File: src/rtl/vga_timing_pkg.sv
// vga_timing_pkg: 640x480@60 timing defaults, derived totals and the sync-generator output bundle.
package vga_timing_pkg;
  localparam int VGA_H_VISIBLE = 640;
  localparam int VGA_H_FP      = 16;
  localparam int VGA_H_SYNC    = 96;
  localparam int VGA_H_BP      = 48;
  localparam int VGA_H_TOTAL   = VGA_H_VISIBLE + VGA_H_FP + VGA_H_SYNC + VGA_H_BP;
  localparam int VGA_V_VISIBLE = 480;
  localparam int VGA_V_FP      = 10;
  localparam int VGA_V_SYNC    = 2;
  localparam int VGA_V_BP      = 33;
  localparam int VGA_V_TOTAL   = VGA_V_VISIBLE + VGA_V_FP + VGA_V_SYNC + VGA_V_BP;

  typedef struct packed {
    logic [9:0] row;
    logic [9:0] col;
    logic       hsync;
    logic       vsync;
    logic       video_on;
    logic       frame_start;
    logic       line_end;
  } vga_out_t;

  localparam vga_out_t VGA_OUT_RST = '{row: 10'd0, col: 10'd0, hsync: 1'b1, vsync: 1'b1,
                                       video_on: 1'b0, frame_start: 1'b0, line_end: 1'b0};

  function automatic logic in_win(input logic [9:0] v, input int lo, input int n);
    return (v >= 10'(lo)) && (v < 10'(lo + n));
  endfunction
endpackage

File: src/rtl/vga_sync_gen_mod_counter.sv
// mod_counter: enabled modulo-MOD counter with a one-cycle wrap pulse on its terminal count.
module mod_counter #(
  parameter int MOD = 800,
  parameter int W   = 10
) (
  input  logic         clk,
  input  logic         rst_n,
  input  logic         en_i,
  output logic [W-1:0] cnt_o,
  output logic         wrap_o
);
  logic [W-1:0] cnt_q, cnt_d;
  assign wrap_o = en_i && (cnt_q == W'(MOD - 1));
  assign cnt_d  = wrap_o ? '0 : en_i ? cnt_q + 1'b1 : cnt_q;
  assign cnt_o  = cnt_q;
  always_ff @(posedge clk or negedge rst_n)
    if (!rst_n) cnt_q <= '0;
    else        cnt_q <= cnt_d;
endmodule

File: src/rtl/vga_sync_gen.sv
// vga_sync_gen: VGA raster counters with sync/blank decode.
// Define VGA_SYNC_PIPE_EN to register all outputs (one extra cycle of latency).
module vga_sync_gen
  import vga_timing_pkg::*;
#(
  parameter int H_VISIBLE = VGA_H_VISIBLE,
  parameter int H_FP      = VGA_H_FP,
  parameter int H_SYNC    = VGA_H_SYNC,
  parameter int H_BP      = VGA_H_BP,
  parameter int V_VISIBLE = VGA_V_VISIBLE,
  parameter int V_FP      = VGA_V_FP,
  parameter int V_SYNC    = VGA_V_SYNC,
  parameter int V_BP      = VGA_V_BP
) (
  input  logic       clk_25,
  input  logic       rst_n,
  output logic       hsync,
  output logic       vsync,
  output logic       video_on,
  output logic [9:0] s_pixel_row,
  output logic [9:0] s_pixel_col,
  output logic       frame_start,
  output logic       line_end
);
  localparam int H_TOTAL = H_VISIBLE + H_FP + H_SYNC + H_BP;
  localparam int V_TOTAL = V_VISIBLE + V_FP + V_SYNC + V_BP;

  logic [9:0] col, row;
  logic       h_wrap, unused_v_wrap;
  vga_out_t   out_d, out;

  mod_counter #(.MOD(H_TOTAL), .W(10)) u_hcnt (
    .clk(clk_25), .rst_n(rst_n), .en_i(1'b1), .cnt_o(col), .wrap_o(h_wrap)
  );
  mod_counter #(.MOD(V_TOTAL), .W(10)) u_vcnt (
    .clk(clk_25), .rst_n(rst_n), .en_i(h_wrap), .cnt_o(row), .wrap_o(unused_v_wrap)
  );

  // Gating with rst_n keeps the combinational outputs at their idle values while reset is held.
  always_comb begin
    out_d.row         = row;
    out_d.col         = col;
    out_d.hsync       = !rst_n || !in_win(col, H_VISIBLE + H_FP, H_SYNC);
    out_d.vsync       = !rst_n || !in_win(row, V_VISIBLE + V_FP, V_SYNC);
    out_d.video_on    = rst_n && (col < 10'(H_VISIBLE)) && (row < 10'(V_VISIBLE));
    out_d.frame_start = rst_n && (col == '0) && (row == '0);
    out_d.line_end    = rst_n && h_wrap;
  end

`ifdef VGA_SYNC_PIPE_EN
  vga_out_t out_q;
  always_ff @(posedge clk_25 or negedge rst_n)
    if (!rst_n) out_q <= VGA_OUT_RST;
    else        out_q <= out_d;
  assign out = out_q;
`else
  assign out = out_d;
`endif

  assign s_pixel_row = out.row;
  assign s_pixel_col = out.col;
  assign hsync       = out.hsync;
  assign vsync       = out.vsync;
  assign video_on    = out.video_on;
  assign frame_start = out.frame_start;
  assign line_end    = out.line_end;
endmodule

File: config.mk
export PLATFORM = asap7
export DESIGN_NAME = vga_sync_gen
export DESIGN_NICKNAME = d
export VERILOG_FILES = /design/src/rtl/vga_timing_pkg.sv /design/src/rtl/vga_sync_gen_mod_counter.sv /design/src/rtl/vga_sync_gen.sv
export SDC_FILE = /design/constraint.sdc
export NUM_CORES = 1
export LEC_CHECK = 0
export ABC_AREA = 1
export BUFFER_PORTS_ARGS = -buffer_cell BUFx2_ASAP7_75t_R
export CAP_MARGIN = 25
export CORE_MARGIN = 3
export CORE_UTILIZATION = 45
export CORNER = BC
export CTS_BUF_LIST = BUFx16f_ASAP7_75t_R
export DETAILED_ROUTE_END_ITERATION = 16
export PLACE_DENSITY = 0.7
export RECOVER_POWER = 100
export REMOVE_ABC_BUFFERS = 1
export SYNTH_ARGS = -nofsm -noshare
export SYNTH_HDL_FRONTEND = slang
export SYNTH_SLANG_ARGS = --single-unit
File: constraint.sdc
# times in ps, capacitances in fF
create_clock -name clk_25 -period 150 [get_ports clk_25]
set_clock_uncertainty 5 [all_clocks]
set_input_delay 0 -clock clk_25 [delete_from_list [all_inputs] [get_ports clk_25]]
set_output_delay 0 -clock clk_25 [all_outputs]
set_load 1 [all_outputs]
==> impl_results.md, run 1 <==
* Crit path arrival time at 186 ps
* Die W at 13.04 microns
* Die Ht at 13.04 microns
* Drt first pass iters at 2
* Area grow syn2layout at 63.24%
* GR Util All Layers at 4.461%
* # setup viols final at 21
* Fin crit period at 176.9 ps
* HPWL after detailed placement at 423.9 microns
* P_leak at 28.47 nW
* DRC viols at 0
* Register area at 7.582 sq um
* Fin area at 36.39 sq um
* Longest Clk Path Bufs at 2
* Primary FF master, synth: DFFASRHQNx1
* Peak VDD IR at 5909 uV
* CTS tree: done
* Worst Path Required at 159 ps
* Post-synthesis cell type count at 31
* Net switching power at 0.09279 mW
* Reg2reg start: u_hcnt.cnt_o[7]
* Sw frac at 23.24%
* Comb pwr share at 4.1%
* Total power at 0.3993 mW
* Core outline area at 47.02 sq um
* R2R depth at 7
* Clk slew on worst S/H paths at 9 ps
* Post-Place Worst Slack at -20.37 ps
* Largest net degree at the start of global routing at 20
* Flops & latches, synth at 20
* Final Max Slew Viols at 0
* Global-route wire length before repair at 960 microns
* PnR worst setup slack at -26.87 ps
* Commonest non-fill, non-tap cell in the layout: BUFx3
* Root Buffer: BUFx16f
* Fin Hold WS at 13.15 ps
* Placement row count at 25
* DP Area at 29.63 sq um
* Internal at 0.3065 mW
* IO Port Bufs at 26
* Post-synthesis async set-or-reset flop share at 100.0%
* GR Overflow Total at 0
* Worst-Skew Late Latency at 29 ps
* Synth warn at 1
* CP Launch Type: register
* CP endpoint kind: register
* Inserted Clock Buffers at 3
* FMAX at 5654 MHz
* Die ar. at 170.0 sq um
* Vias per inst at 5.740
* Hold Crit Class: input port to async pin
* DRT iter0 DRCs at 12
* Sequential fraction of the synthesis area at 34.01%
* Setup slack, reg-to-reg at -27 ps
* CP Class: register to register
* Cell Area, Synth at 22.29 sq um
* CP Max Fanout at 8
* Drt wl/cell at 1.959 microns
* H-tree levels at 1
* Routed wire length at 662 microns
* Hold Fails Final Rpt at 0
* Maxcap violations at 0
* Final GP Congestion at 0.5097
* Syn avg cell area at 0.1376 sq um
* Diodes inserted at 0
* Post-Synthesis Cells at 162
* Status: finished, violations left
* Clock sinks at 20
* I/O pins at 27
* FILL cells at 200
* Commonest cells after routing, fill and taps aside: BUFx3, BUFx2, DFFASRHQNx1, TIEHIx1, INVx1
* Multi-input gate area at 13.69 sq um
* Unrepaired setup endpoints after global routing: true
* Tcrit/Tclk final at 117.9%
* Power per Cell Area at 10970 mW/mm^2
* Relative slew slack at 80.28%
* Failing checks: negative setup slack
* Crit Reg-Reg Endpoint: u_vcnt.cnt_o[6]
* Flop pwr share at 30.0%
* Antenna-violating nets left at 0
* Fraction of layout cells with a size suffix above 1 at 59.38%
* Clock power frac at 66.0%
* Number of global-route vias before repair at 1863
* Initial cell density of the core at 47.41%
* Via count at 1940
* Worst-Margin Slew at 63.09 ps
* Total Nets Final at 292
==> cell usage after synthesis (2+ instances only) <==
master | instances | area share [%]
INVx3 | 2 | 0.65
AND2x2 | 4 | 1.6
AO21x1 | 2 | 0.78
OAI21x1 | 6 | 3.1
INVx2 | 6 | 1.6
NAND3x1 | 10 | 7.2
NAND3x2 | 2 | 2.6
NAND2x2 | 5 | 3.3
NOR2x2 | 7 | 4.6
OR5x1 | 2 | 1.0
BUFx6f | 4 | 2.6
NOR3x1 | 4 | 2.9
NOR2x1 | 19 | 7.5
BUFx2 | 2 | 0.65
AOI21x1 | 6 | 3.1
DFFASRHQNx1 | 20 | 34
NAND2x1 | 14 | 5.5
OA21x2 | 3 | 1.4
BUFx3 | 2 | 0.78
XOR2x2 | 5 | 3.6
AND3x1 | 5 | 2.0
AND4x1 | 4 | 1.8
INVx1 | 20 | 3.9
==> registers in the layout (all words and copies together) (netlist names) <==
register / flops
u_hcnt.cnt_o: 10
u_vcnt.cnt_o: 10
==> through the flow <==
stage / util [%] / setup TNS (ps) / std cells
6_report: 77.40 / -355.9 / 338
5_1_grt: 77.40 / -458.9 / 338
4_1_cts: 73.89 / -313.3 / 329
2_1_floorplan: - / -295.8 / 172
3_5_place_dp: 63.01 / -273.6 / 295
3_3_place_gp: 63.01 / -237.7 / 295
==> how the worst max path moves through the flow <==
stage / cells after the start / startpoint / slack [ps] / endpoint
3_3_place_gp: 7 / u_hcnt.cnt_o[7] / -18 / u_vcnt.cnt_o[0]
2_1_floorplan: 6 / u_hcnt.cnt_o[6] / -29 / u_vcnt.cnt_o[6]
4_1_cts: 5 / u_hcnt.cnt_o[4] / -25 / frame_start
6_report: 7 / u_hcnt.cnt_o[7] / -27 / u_vcnt.cnt_o[6]
3_5_place_dp: 7 / u_hcnt.cnt_o[7] / -20 / u_vcnt.cnt_o[0]
5_1_grt: 7 / u_hcnt.cnt_o[7] / -32 / u_vcnt.cnt_o[6]
==> layout make-up <==
class	instances	area share (%)
multi-input cells	104	37.62
repair buffers	113	28.49
flip-flops and latches	20	20.83
inverters	28	4.006
well taps	50	4.006
clock buffers	3	2.644
tie cells	20	2.404
==> layer usage <==
metal	part of all wire (%)	wire length (microns)	track usage, %
M5	3.2	21	0.8434
M4	10	68	1.823
M3	53	351	9.740
M6	0	0	0
M7	0	0	0
M2	33	220	8.977
==> worst max-delay path: stages (launching register included) <==
cell	delay [ps]
DFFASRHQNx1	46
BUFx3	20
NAND2x2	11
NOR2x2	11
NAND2x2	11
NOR2x2	20
NAND2x1	20
XOR2x1	18
==> power by group through the flow <==
stage | clock network, mW | registers, mW | logic, mW
2_1_floorplan | 0 | 0.122 | 0.00649
3_3_place_gp | 0 | 0.122 | 0.0132
3_5_place_dp | 0 | 0.122 | 0.0133
4_1_cts | 0.262 | 0.120 | 0.0160
5_1_grt | 0.269 | 0.120 | 0.0172
6_report | 0.263 | 0.120 | 0.0162
==> kinds of logic after synthesis <==
logic type	count (synthesis)	share of synthesized area, %
other	1	0.1962
flip-flops	20	34.01
buffers and inverters	37	10.73
AND/OR/NAND/NOR	79	41.14
XOR/XNOR	6	4.382
AO/OA/AOI/OAI	19	9.549
==> timing repair <==
action                                  CTS  global route
hold buffers                              4             0
endpoints found under the hold margin    20             0
endpoints found under the setup margin   22            21
setup buffers                            28            11
gates cloned                              0             0
gates resized for setup                  32            17
pin swaps                                24            23
Note: power is estimated with default switching activity, not from simulation.
==> run 2, diff against run 1 <==
--- a/config.mk
+++ b/config.mk
@@ -10,4 +10,6 @@
 export CAP_MARGIN = 25
+export CELL_PAD_IN_SITES_DETAIL_PLACEMENT = 0
+export CELL_PAD_IN_SITES_GLOBAL_PLACEMENT = 1
 export CORE_MARGIN = 3
-export CORE_UTILIZATION = 45
+export CORE_UTILIZATION = 41
 export CORNER = BC
@@ -15,3 +17,3 @@
 export DETAILED_ROUTE_END_ITERATION = 16
-export PLACE_DENSITY = 0.7
+export PLACE_DENSITY_LB_ADDON = 0.1
 export RECOVER_POWER = 100
==> constraint.sdc (replaced) <==
# times in ps, capacitances in fF
create_clock -name clk_25 -period 150 [get_ports clk_25]
set_clock_uncertainty 5 [all_clocks]
set_input_delay 22.5 -clock clk_25 [delete_from_list [all_inputs] [get_ports clk_25]]
set_output_delay 22.5 -clock clk_25 [all_outputs]
set_load 1 [all_outputs]
==> run 2 against run 1 <==
The flow still finishes with violations (negative setup slack). Largest cell class unchanged. Fmax is 8.5% lower. Sequential share of layout area down 0.85 points. Sequential cell count unchanged. Routed wire length fell by 8.5%. Worst setup slack lost 16 ps. Clock power is 4% higher.
==> impl_results.md, run 2 (synthesis results as in run 1) <==
* Via count at 1890 (-2.6%)
* Fin Hold WS at 7.117 ps (-6.034 ps)
* Commonest cells after routing, fill and taps aside: BUFx3, DFFASRHQNx1, TIEHIx1, BUFx6f, BUFx2
* CP max stage delay at 45 ps (about the same)
* CTS tree: done
* Drt first pass iters at 4 (+2)
* Inst Count DP at 301 (+2.0%)
* Internal at 0.3079 mW (+0.45%)
* Status: finished, violations left
* H-tree levels at 1 (unchanged)
* Crit path arrival time at 166 ps (-20 ps)
* Drt wl/cell at 1.736 microns (-11%)
* Initial cell density of the core at 43.24% (-4.2 points)
* Tcrit/Tclk final at 128.9% (+11 points)
* Worst Path Required at 123 ps (-37 ps)
* R2R depth at 8 (+1)
* Crit Reg-Reg Endpoint: u_vcnt.cnt_o[6]
* GR Util All Layers at 4.016% (-0.44 points)
* Worst-Margin Slew at 41.43 ps (-21.65 ps)
* Diodes inserted at 0 (unchanged)
* Sw frac at 24.64% (+1.4 points)
* Die W at 13.37 microns (+2.6%)
* Die ar. at 178.8 sq um (+5.2%)
* Net switching power at 0.1007 mW (+8.5%)
* CP endpoint kind: primary output
* Failing checks: negative setup slack
* CP Class: register to primary output
* # setup viols final at 24 (+14%)
* Register area at 7.582 sq um (unchanged)
* Multi-input gate area at 13.68 sq um (-0.11%)
* CP Launch Type: register
* Clock power frac at 67.1% (+1.1 points)
* CP Max Fanout at 3 (-5)
* Filler-free cell count of the finished design at 349 (+3.3%)
* Final Util at 73.59% (-3.8 points)
* Number of global-route vias before repair at 1792 (-3.8%)
* Largest net degree at the start of global routing at 12 (-40%)
* Final setup TNS at -533.0 ps (-177.0 ps)
* Peak VDD IR at 5407 uV (-8.5%)
* Hold Crit Class: input port to async pin
* Fraction of layout cells with a size suffix above 1 at 62.29% (+2.9 points)
* Clock sinks at 20 (unchanged)
* # hold bufs at CTS at 0 (-4)
* Crit path buffers/inverters at 2 (+1)
* Hold Fails Final Rpt at 0 (unchanged)
* Setup slack, reg-to-reg at -29 ps (-2 ps)
* Worst-Skew Late Latency at 29 ps (about the same)
* Clk slew on worst S/H paths at 9 ps (about the same)
* Relative slew slack at 87.05% (+6.8 points)
* Commonest non-fill, non-tap cell in the layout: BUFx3
* PnR worst setup slack at -43.32 ps (-16.45 ps)
* Root Buffer: BUFx16f
* Post-Place Worst Slack at -21.21 ps (-0.8404 ps)
* Area grow syn2layout at 70.18%
* GR Overflow Total at 0 (unchanged)
* Unrepaired setup endpoints after global routing: true
* Total Nets Final at 300 (+2.7%)
* Longest Clk Path Bufs at 2 (unchanged)
* Inserted Clock Buffers at 3 (unchanged)
* Top delay family on crit path: simple AND/OR/NAND/NOR gates
* FMAX at 5173 MHz (-8.5%)
* DRC viols at 0 (unchanged)
* Global-route wire length before repair at 908 microns (-5.4%)
* Core outline area at 51.55 sq um (+9.6%)
* IO Port Bufs at 26 (unchanged)
* DRT iter0 DRCs at 32 (+20)
* Fin crit period at 193.3 ps (+16.45 ps)
* CP max stage cell: DFFASRHQNx1
* Flop pwr share at 29.3% (-0.7 points)
* Fin area at 37.94 sq um (+4.2%)
* DP Area at 30.09 sq um (+1.6%)
* FILL cells at 266 (+33%)
* Comb pwr share at 3.7% (-0.4 points)
* HPWL after detailed placement at 440.2 microns (+3.8%)
* Maxcap violations at 0 (unchanged)
* P_leak at 31.55 nW (+11%)
* Vias per inst at 5.415 (-5.6%)
* Reg2reg start: u_hcnt.cnt_o[5]
* Power per Cell Area at 10770 mW/mm^2 (-1.8%)
* Crit path from: u_hcnt.cnt_o[4]
* Antenna-violating nets left at 0 (unchanged)
* Placement row count at 26 (+4.0%)
* Worst path cell trace: BUFx3 > AND4x1 > AND2x2 > AND4x1 > BUFx3
* Die Ht at 13.37 microns (+2.6%)
* Routed wire length at 606 microns (-8.5%)
* Final Max Slew Viols at 0 (unchanged)
* Total power at 0.4086 mW (+2.3%)
* Final GP Congestion at 0.5423 (+6.4%)
* I/O pins at 27 (unchanged)
run 2: worst max-delay path by stage:
stage,endpoint,slack [ps],cells after the start
final,frame_start,-43,5
after global placement,line_end,-21,6
after floorplan,u_vcnt.cnt_o[6],-29,6
after global routing,line_end,-49,7
after detailed placement,line_end,-21,6
after CTS,frame_start,-43,5
run 2: area by class of cell:
class	count	area share, %
Multi-Input combinational cell	104	36.05
Timing Repair Buffer	121	30.67
Sequential cell	20	19.98
Inverter	28	4.304
Tap cell	52	3.997
Clock buffer	3	2.537
Tie cell	20	2.306
Clock inverter	1	0.1537
run 2: power by group through the flow:
stage	Combinational [mW]	Clock, mW	Sequential, mW
floorplan	0.00649	0	0.122
global placement	0.0149	0	0.122
detailed placement	0.0152	0	0.122
CTS	0.0154	0.274	0.120
global route	0.0164	0.282	0.119
finish	0.0150	0.274	0.120
run 2: repair_timing:
| action | 4_1_cts | 5_1_grt |
|---|---|---|
| setup endpoints to repair | 28 | 32 |
| cloned | 0 | 0 |
| gates resized for setup | 55 | 18 |
| setup buffers | 27 | 22 |
| pin swaps | 16 | 13 |
run 2: metal layers:
layer | routed length [microns] | share of wire (%) | track usage (%)
M6 | 0 | 0 | 0
M5 | 13 | 2.1 | 0.8739
M3 | 314 | 52 | 8.412
M2 | 214 | 35 | 8.083
M7 | 0 | 0 | 0
M4 | 64 | 11 | 2.008
==> run 3, diff against run 2 <==
ABC_AREA = default   (was 1)
CORE_UTILIZATION = 39   (was 41)
==> run 3 against run 2 <==
The flow still finishes with violations (negative setup slack). Combinational power decreased by 9%. Die area decreased by 12%. Global-route usage decreased by 0.73 points. Via count decreased by 23%. Sequential share of layout area increased by 7.8 points. Utilization decreased by 5.8 points. Sequential cell count unchanged. Synthesized cell count decreased by 25%. Largest power group unchanged. Worst hold slack improved by 0.35 ps. Clock-buffer cell count unchanged.
==> impl_results.md, run 3 <==
* CP Launch Type: register
* Final Max Slew Viols at 0 (unchanged)
* # hold bufs at CTS at 0 (unchanged)
* PnR worst setup slack at -55.92 ps (-12.60 ps)
* GR Util All Layers at 3.283% (-0.73 points)
* Sequential fraction of the synthesis area at 45.41% (+11 points)
* IO Port Bufs at 26 (unchanged)
* Post-Synthesis Cells at 121 (-25%)
* Fin area at 27.29 sq um (-28%)
* Synth warn at 1 (unchanged)
* Most frequent cell after synthesis: INVx1
* Routed wire length at 440 microns (-27%)
* CP max stage delay at 45 ps (about the same)
* Clock sinks at 20 (unchanged)
* Post-synthesis cell type count at 26 (-16%)
* CP Max Fanout at 3 (unchanged)
* Worst-Skew Late Latency at 29 ps (about the same)
* Relative slew slack at 87.28% (+0.23 points)
* Core outline area at 40.24 sq um (-22%)
* Maxcap violations at 0 (unchanged)
* Primary FF master, synth: DFFASRHQNx1
* Via count at 1462 (-23%)
* Worst-Margin Slew at 40.71 ps (-0.7242 ps)
* Hold Crit Class: input port to async pin
* Inserted Clock Buffers at 3 (unchanged)
* Fin Hold WS at 7.463 ps (+0.3457 ps)
* Number of global-route vias before repair at 1402 (-22%)
* Root Buffer: BUFx16f
* Longest Clk Path Bufs at 2 (unchanged)
* Initial cell density of the core at 41.49% (-1.8 points)
* Fin crit period at 205.9 ps (+12.60 ps)
* Syn avg cell area at 0.1380 sq um (+0.26%)
* Cell Area, Synth at 16.69 sq um (-25%)
* Post-Place Worst Slack at -38.61 ps (-17.41 ps)
* GR Overflow Total at 0 (unchanged)
* Peak VDD IR at 8557 uV (+58%)
* Synth area leaders: DFFASRHQNx1, INVx1, XNOR2x2
* Total Nets Final at 221 (-26%)
* Commonest cells after routing, fill and taps aside: BUFx3, DFFASRHQNx1, TIEHIx1, BUFx2, INVx1
* Drt first pass iters at 2 (-2)
* Post-synth top area share at 45.41% (+11 points)
* Crit path arrival time at 178 ps (+13 ps)
* Unrepaired setup endpoints after global routing: true
* Drt wl/cell at 1.667 microns (-4.0%)
* P_leak at 21.23 nW (-33%)
* Final GP Congestion at 0.5067 (-6.6%)
* Power per Cell Area at 14700 mW/mm^2 (+36%)
* CP max stage cell: DFFASRHQNx1
* Worst Path Required at 123 ps (about the same)
* Inst Count DP at 245 (-19%)
* Hold Fails Final Rpt at 0 (unchanged)
* CP Class: register to primary output
* FILL cells at 230 (-14%)
* Diodes inserted at 0 (unchanged)
* Die W at 12.54 microns (-6.2%)
* Commonest cells in the netlist: INVx1, DFFASRHQNx1, OR3x1, AND2x2, AO21x1
* FMAX at 4856 MHz (-6.1%)
* Total power at 0.4012 mW (-1.8%)
* Final Util at 67.83% (-5.8 points)
* Flops & latches, synth at 20 (unchanged)
* R2R depth at 4 (-4)
* Antenna-violating nets left at 0 (unchanged)
* Largest net degree at the start of global routing at 13 (+1)
* Area grow syn2layout at 63.49%
* Die Ht at 12.54 microns (-6.2%)
* Die ar. at 157.3 sq um (-12%)
* Tcrit/Tclk final at 137.3% (+8.4 points)
* Area leader, netlist: DFFASRHQNx1
* Post-synthesis async set-or-reset flop share at 100.0% (unchanged)
* Commonest non-fill, non-tap cell in the layout: BUFx3
* H-tree levels at 1 (unchanged)
* Status: finished, violations left
* Filler-free cell count of the finished design at 264 (-24%)
* Failing checks: negative setup slack
* Placement row count at 23 (-12%)
* CP endpoint kind: primary output
* Clk slew on worst S/H paths at 9 ps (about the same)
* I/O pins at 27 (unchanged)
* Vias per inst at 5.538 (+2.3%)
* DP Area at 23.75 sq um (-21%)
* DRC viols at 0 (unchanged)
* DRT iter0 DRCs at 20 (-38%)
* Fraction of layout cells with a size suffix above 1 at 52.75% (-9.5 points)
* HPWL after detailed placement at 350.6 microns (-20%)
* Global-route wire length before repair at 678 microns (-25%)
* Worst path cell trace: BUFx3 > AND4x1 > AND4x1 > AND5x1 > BUFx3
* Final setup TNS at -668.5 ps (-135.5 ps)
* # setup viols final at 24 (unchanged)
* CTS tree: done
==> run 3: changes by cell type in the layout (fill, tap and decap cells not counted), moves of 6 or more <==
cell	delta
NAND2x2	-9
OR3x1	+8
NAND2x1	-9
NOR2x1	-7
INVx2	-8
XNOR2x2	+6
NOR2x2	-15
NAND3x2	-6
BUFx3	-37
==> run 3: path summary, 6_finish.rpt <==
check / from / endpoint / slack, ps
setup / recovery: u_vcnt.cnt_o[1] / frame_start / -56
hold / removal: rst_n / u_hcnt.cnt_o[9] / 7
setup reg to reg: u_hcnt.cnt_o[1] / u_vcnt.cnt_o[8] / -42
hold reg to reg: u_hcnt.cnt_o[0] / u_hcnt.cnt_o[0] / 42
max in group asynchronous: rst_n / u_vcnt.cnt_o[8] / 121
min in group clk_25: u_hcnt.cnt_o[0] / u_hcnt.cnt_o[0] / 42
==> run 3: what timing repair did <==
action / in CTS / in global routing
gates cloned: 0 / 0
setup endpoints to repair: 22 / 26
setup buffers: 7 / 12
resized for setup: 28 / 20
pin swaps: 16 / 5
==> run 3: area by class of cell <==
class / instances / area [sq um] / area share, %
inverters: 25 / 1.268 / 4.647
clock inverters: 1 / 0.07290 / 0.2671
flip-flops and latches: 20 / 7.582 / 27.78
tie cells: 20 / 0.8748 / 3.205
repair buffers: 78 / 7.363 / 26.98
well taps: 46 / 1.341 / 4.915
clock buffers: 3 / 0.9623 / 3.526
multi-input cells: 71 / 7.829 / 28.69
==> run 3: kinds of logic after synthesis <==
family / count (synthesis) / share of synthesized area, %
XOR/XNOR: 9 / 8.821
buffers and inverters: 29 / 8.384
AO/OA/AOI/OAI: 17 / 10.48
other: 1 / 0.2620
AND/OR/NAND/NOR: 45 / 26.64
flip-flops: 20 / 45.41
==> run 3: layer usage <==
metal	GRT usage [%]	wire, microns
M2	6.186	156
M3	6.999	228
M4	1.996	46
M5	0.6765	9
M6	0	0
M7	0	0
==> run 3: report_power, final <==
part           internal (mW)  total, mW  switching [mW]
combinational        0.00294     0.0136          0.0106
sequential             0.120      0.120               0
clock                  0.186      0.268          0.0821
==> run 3: worst max-delay path: cells and delay by family (launching register included) <==
kind	cells	cell delay (ps)
buf+inv	2	30
flops	1	45
simple gates	3	74
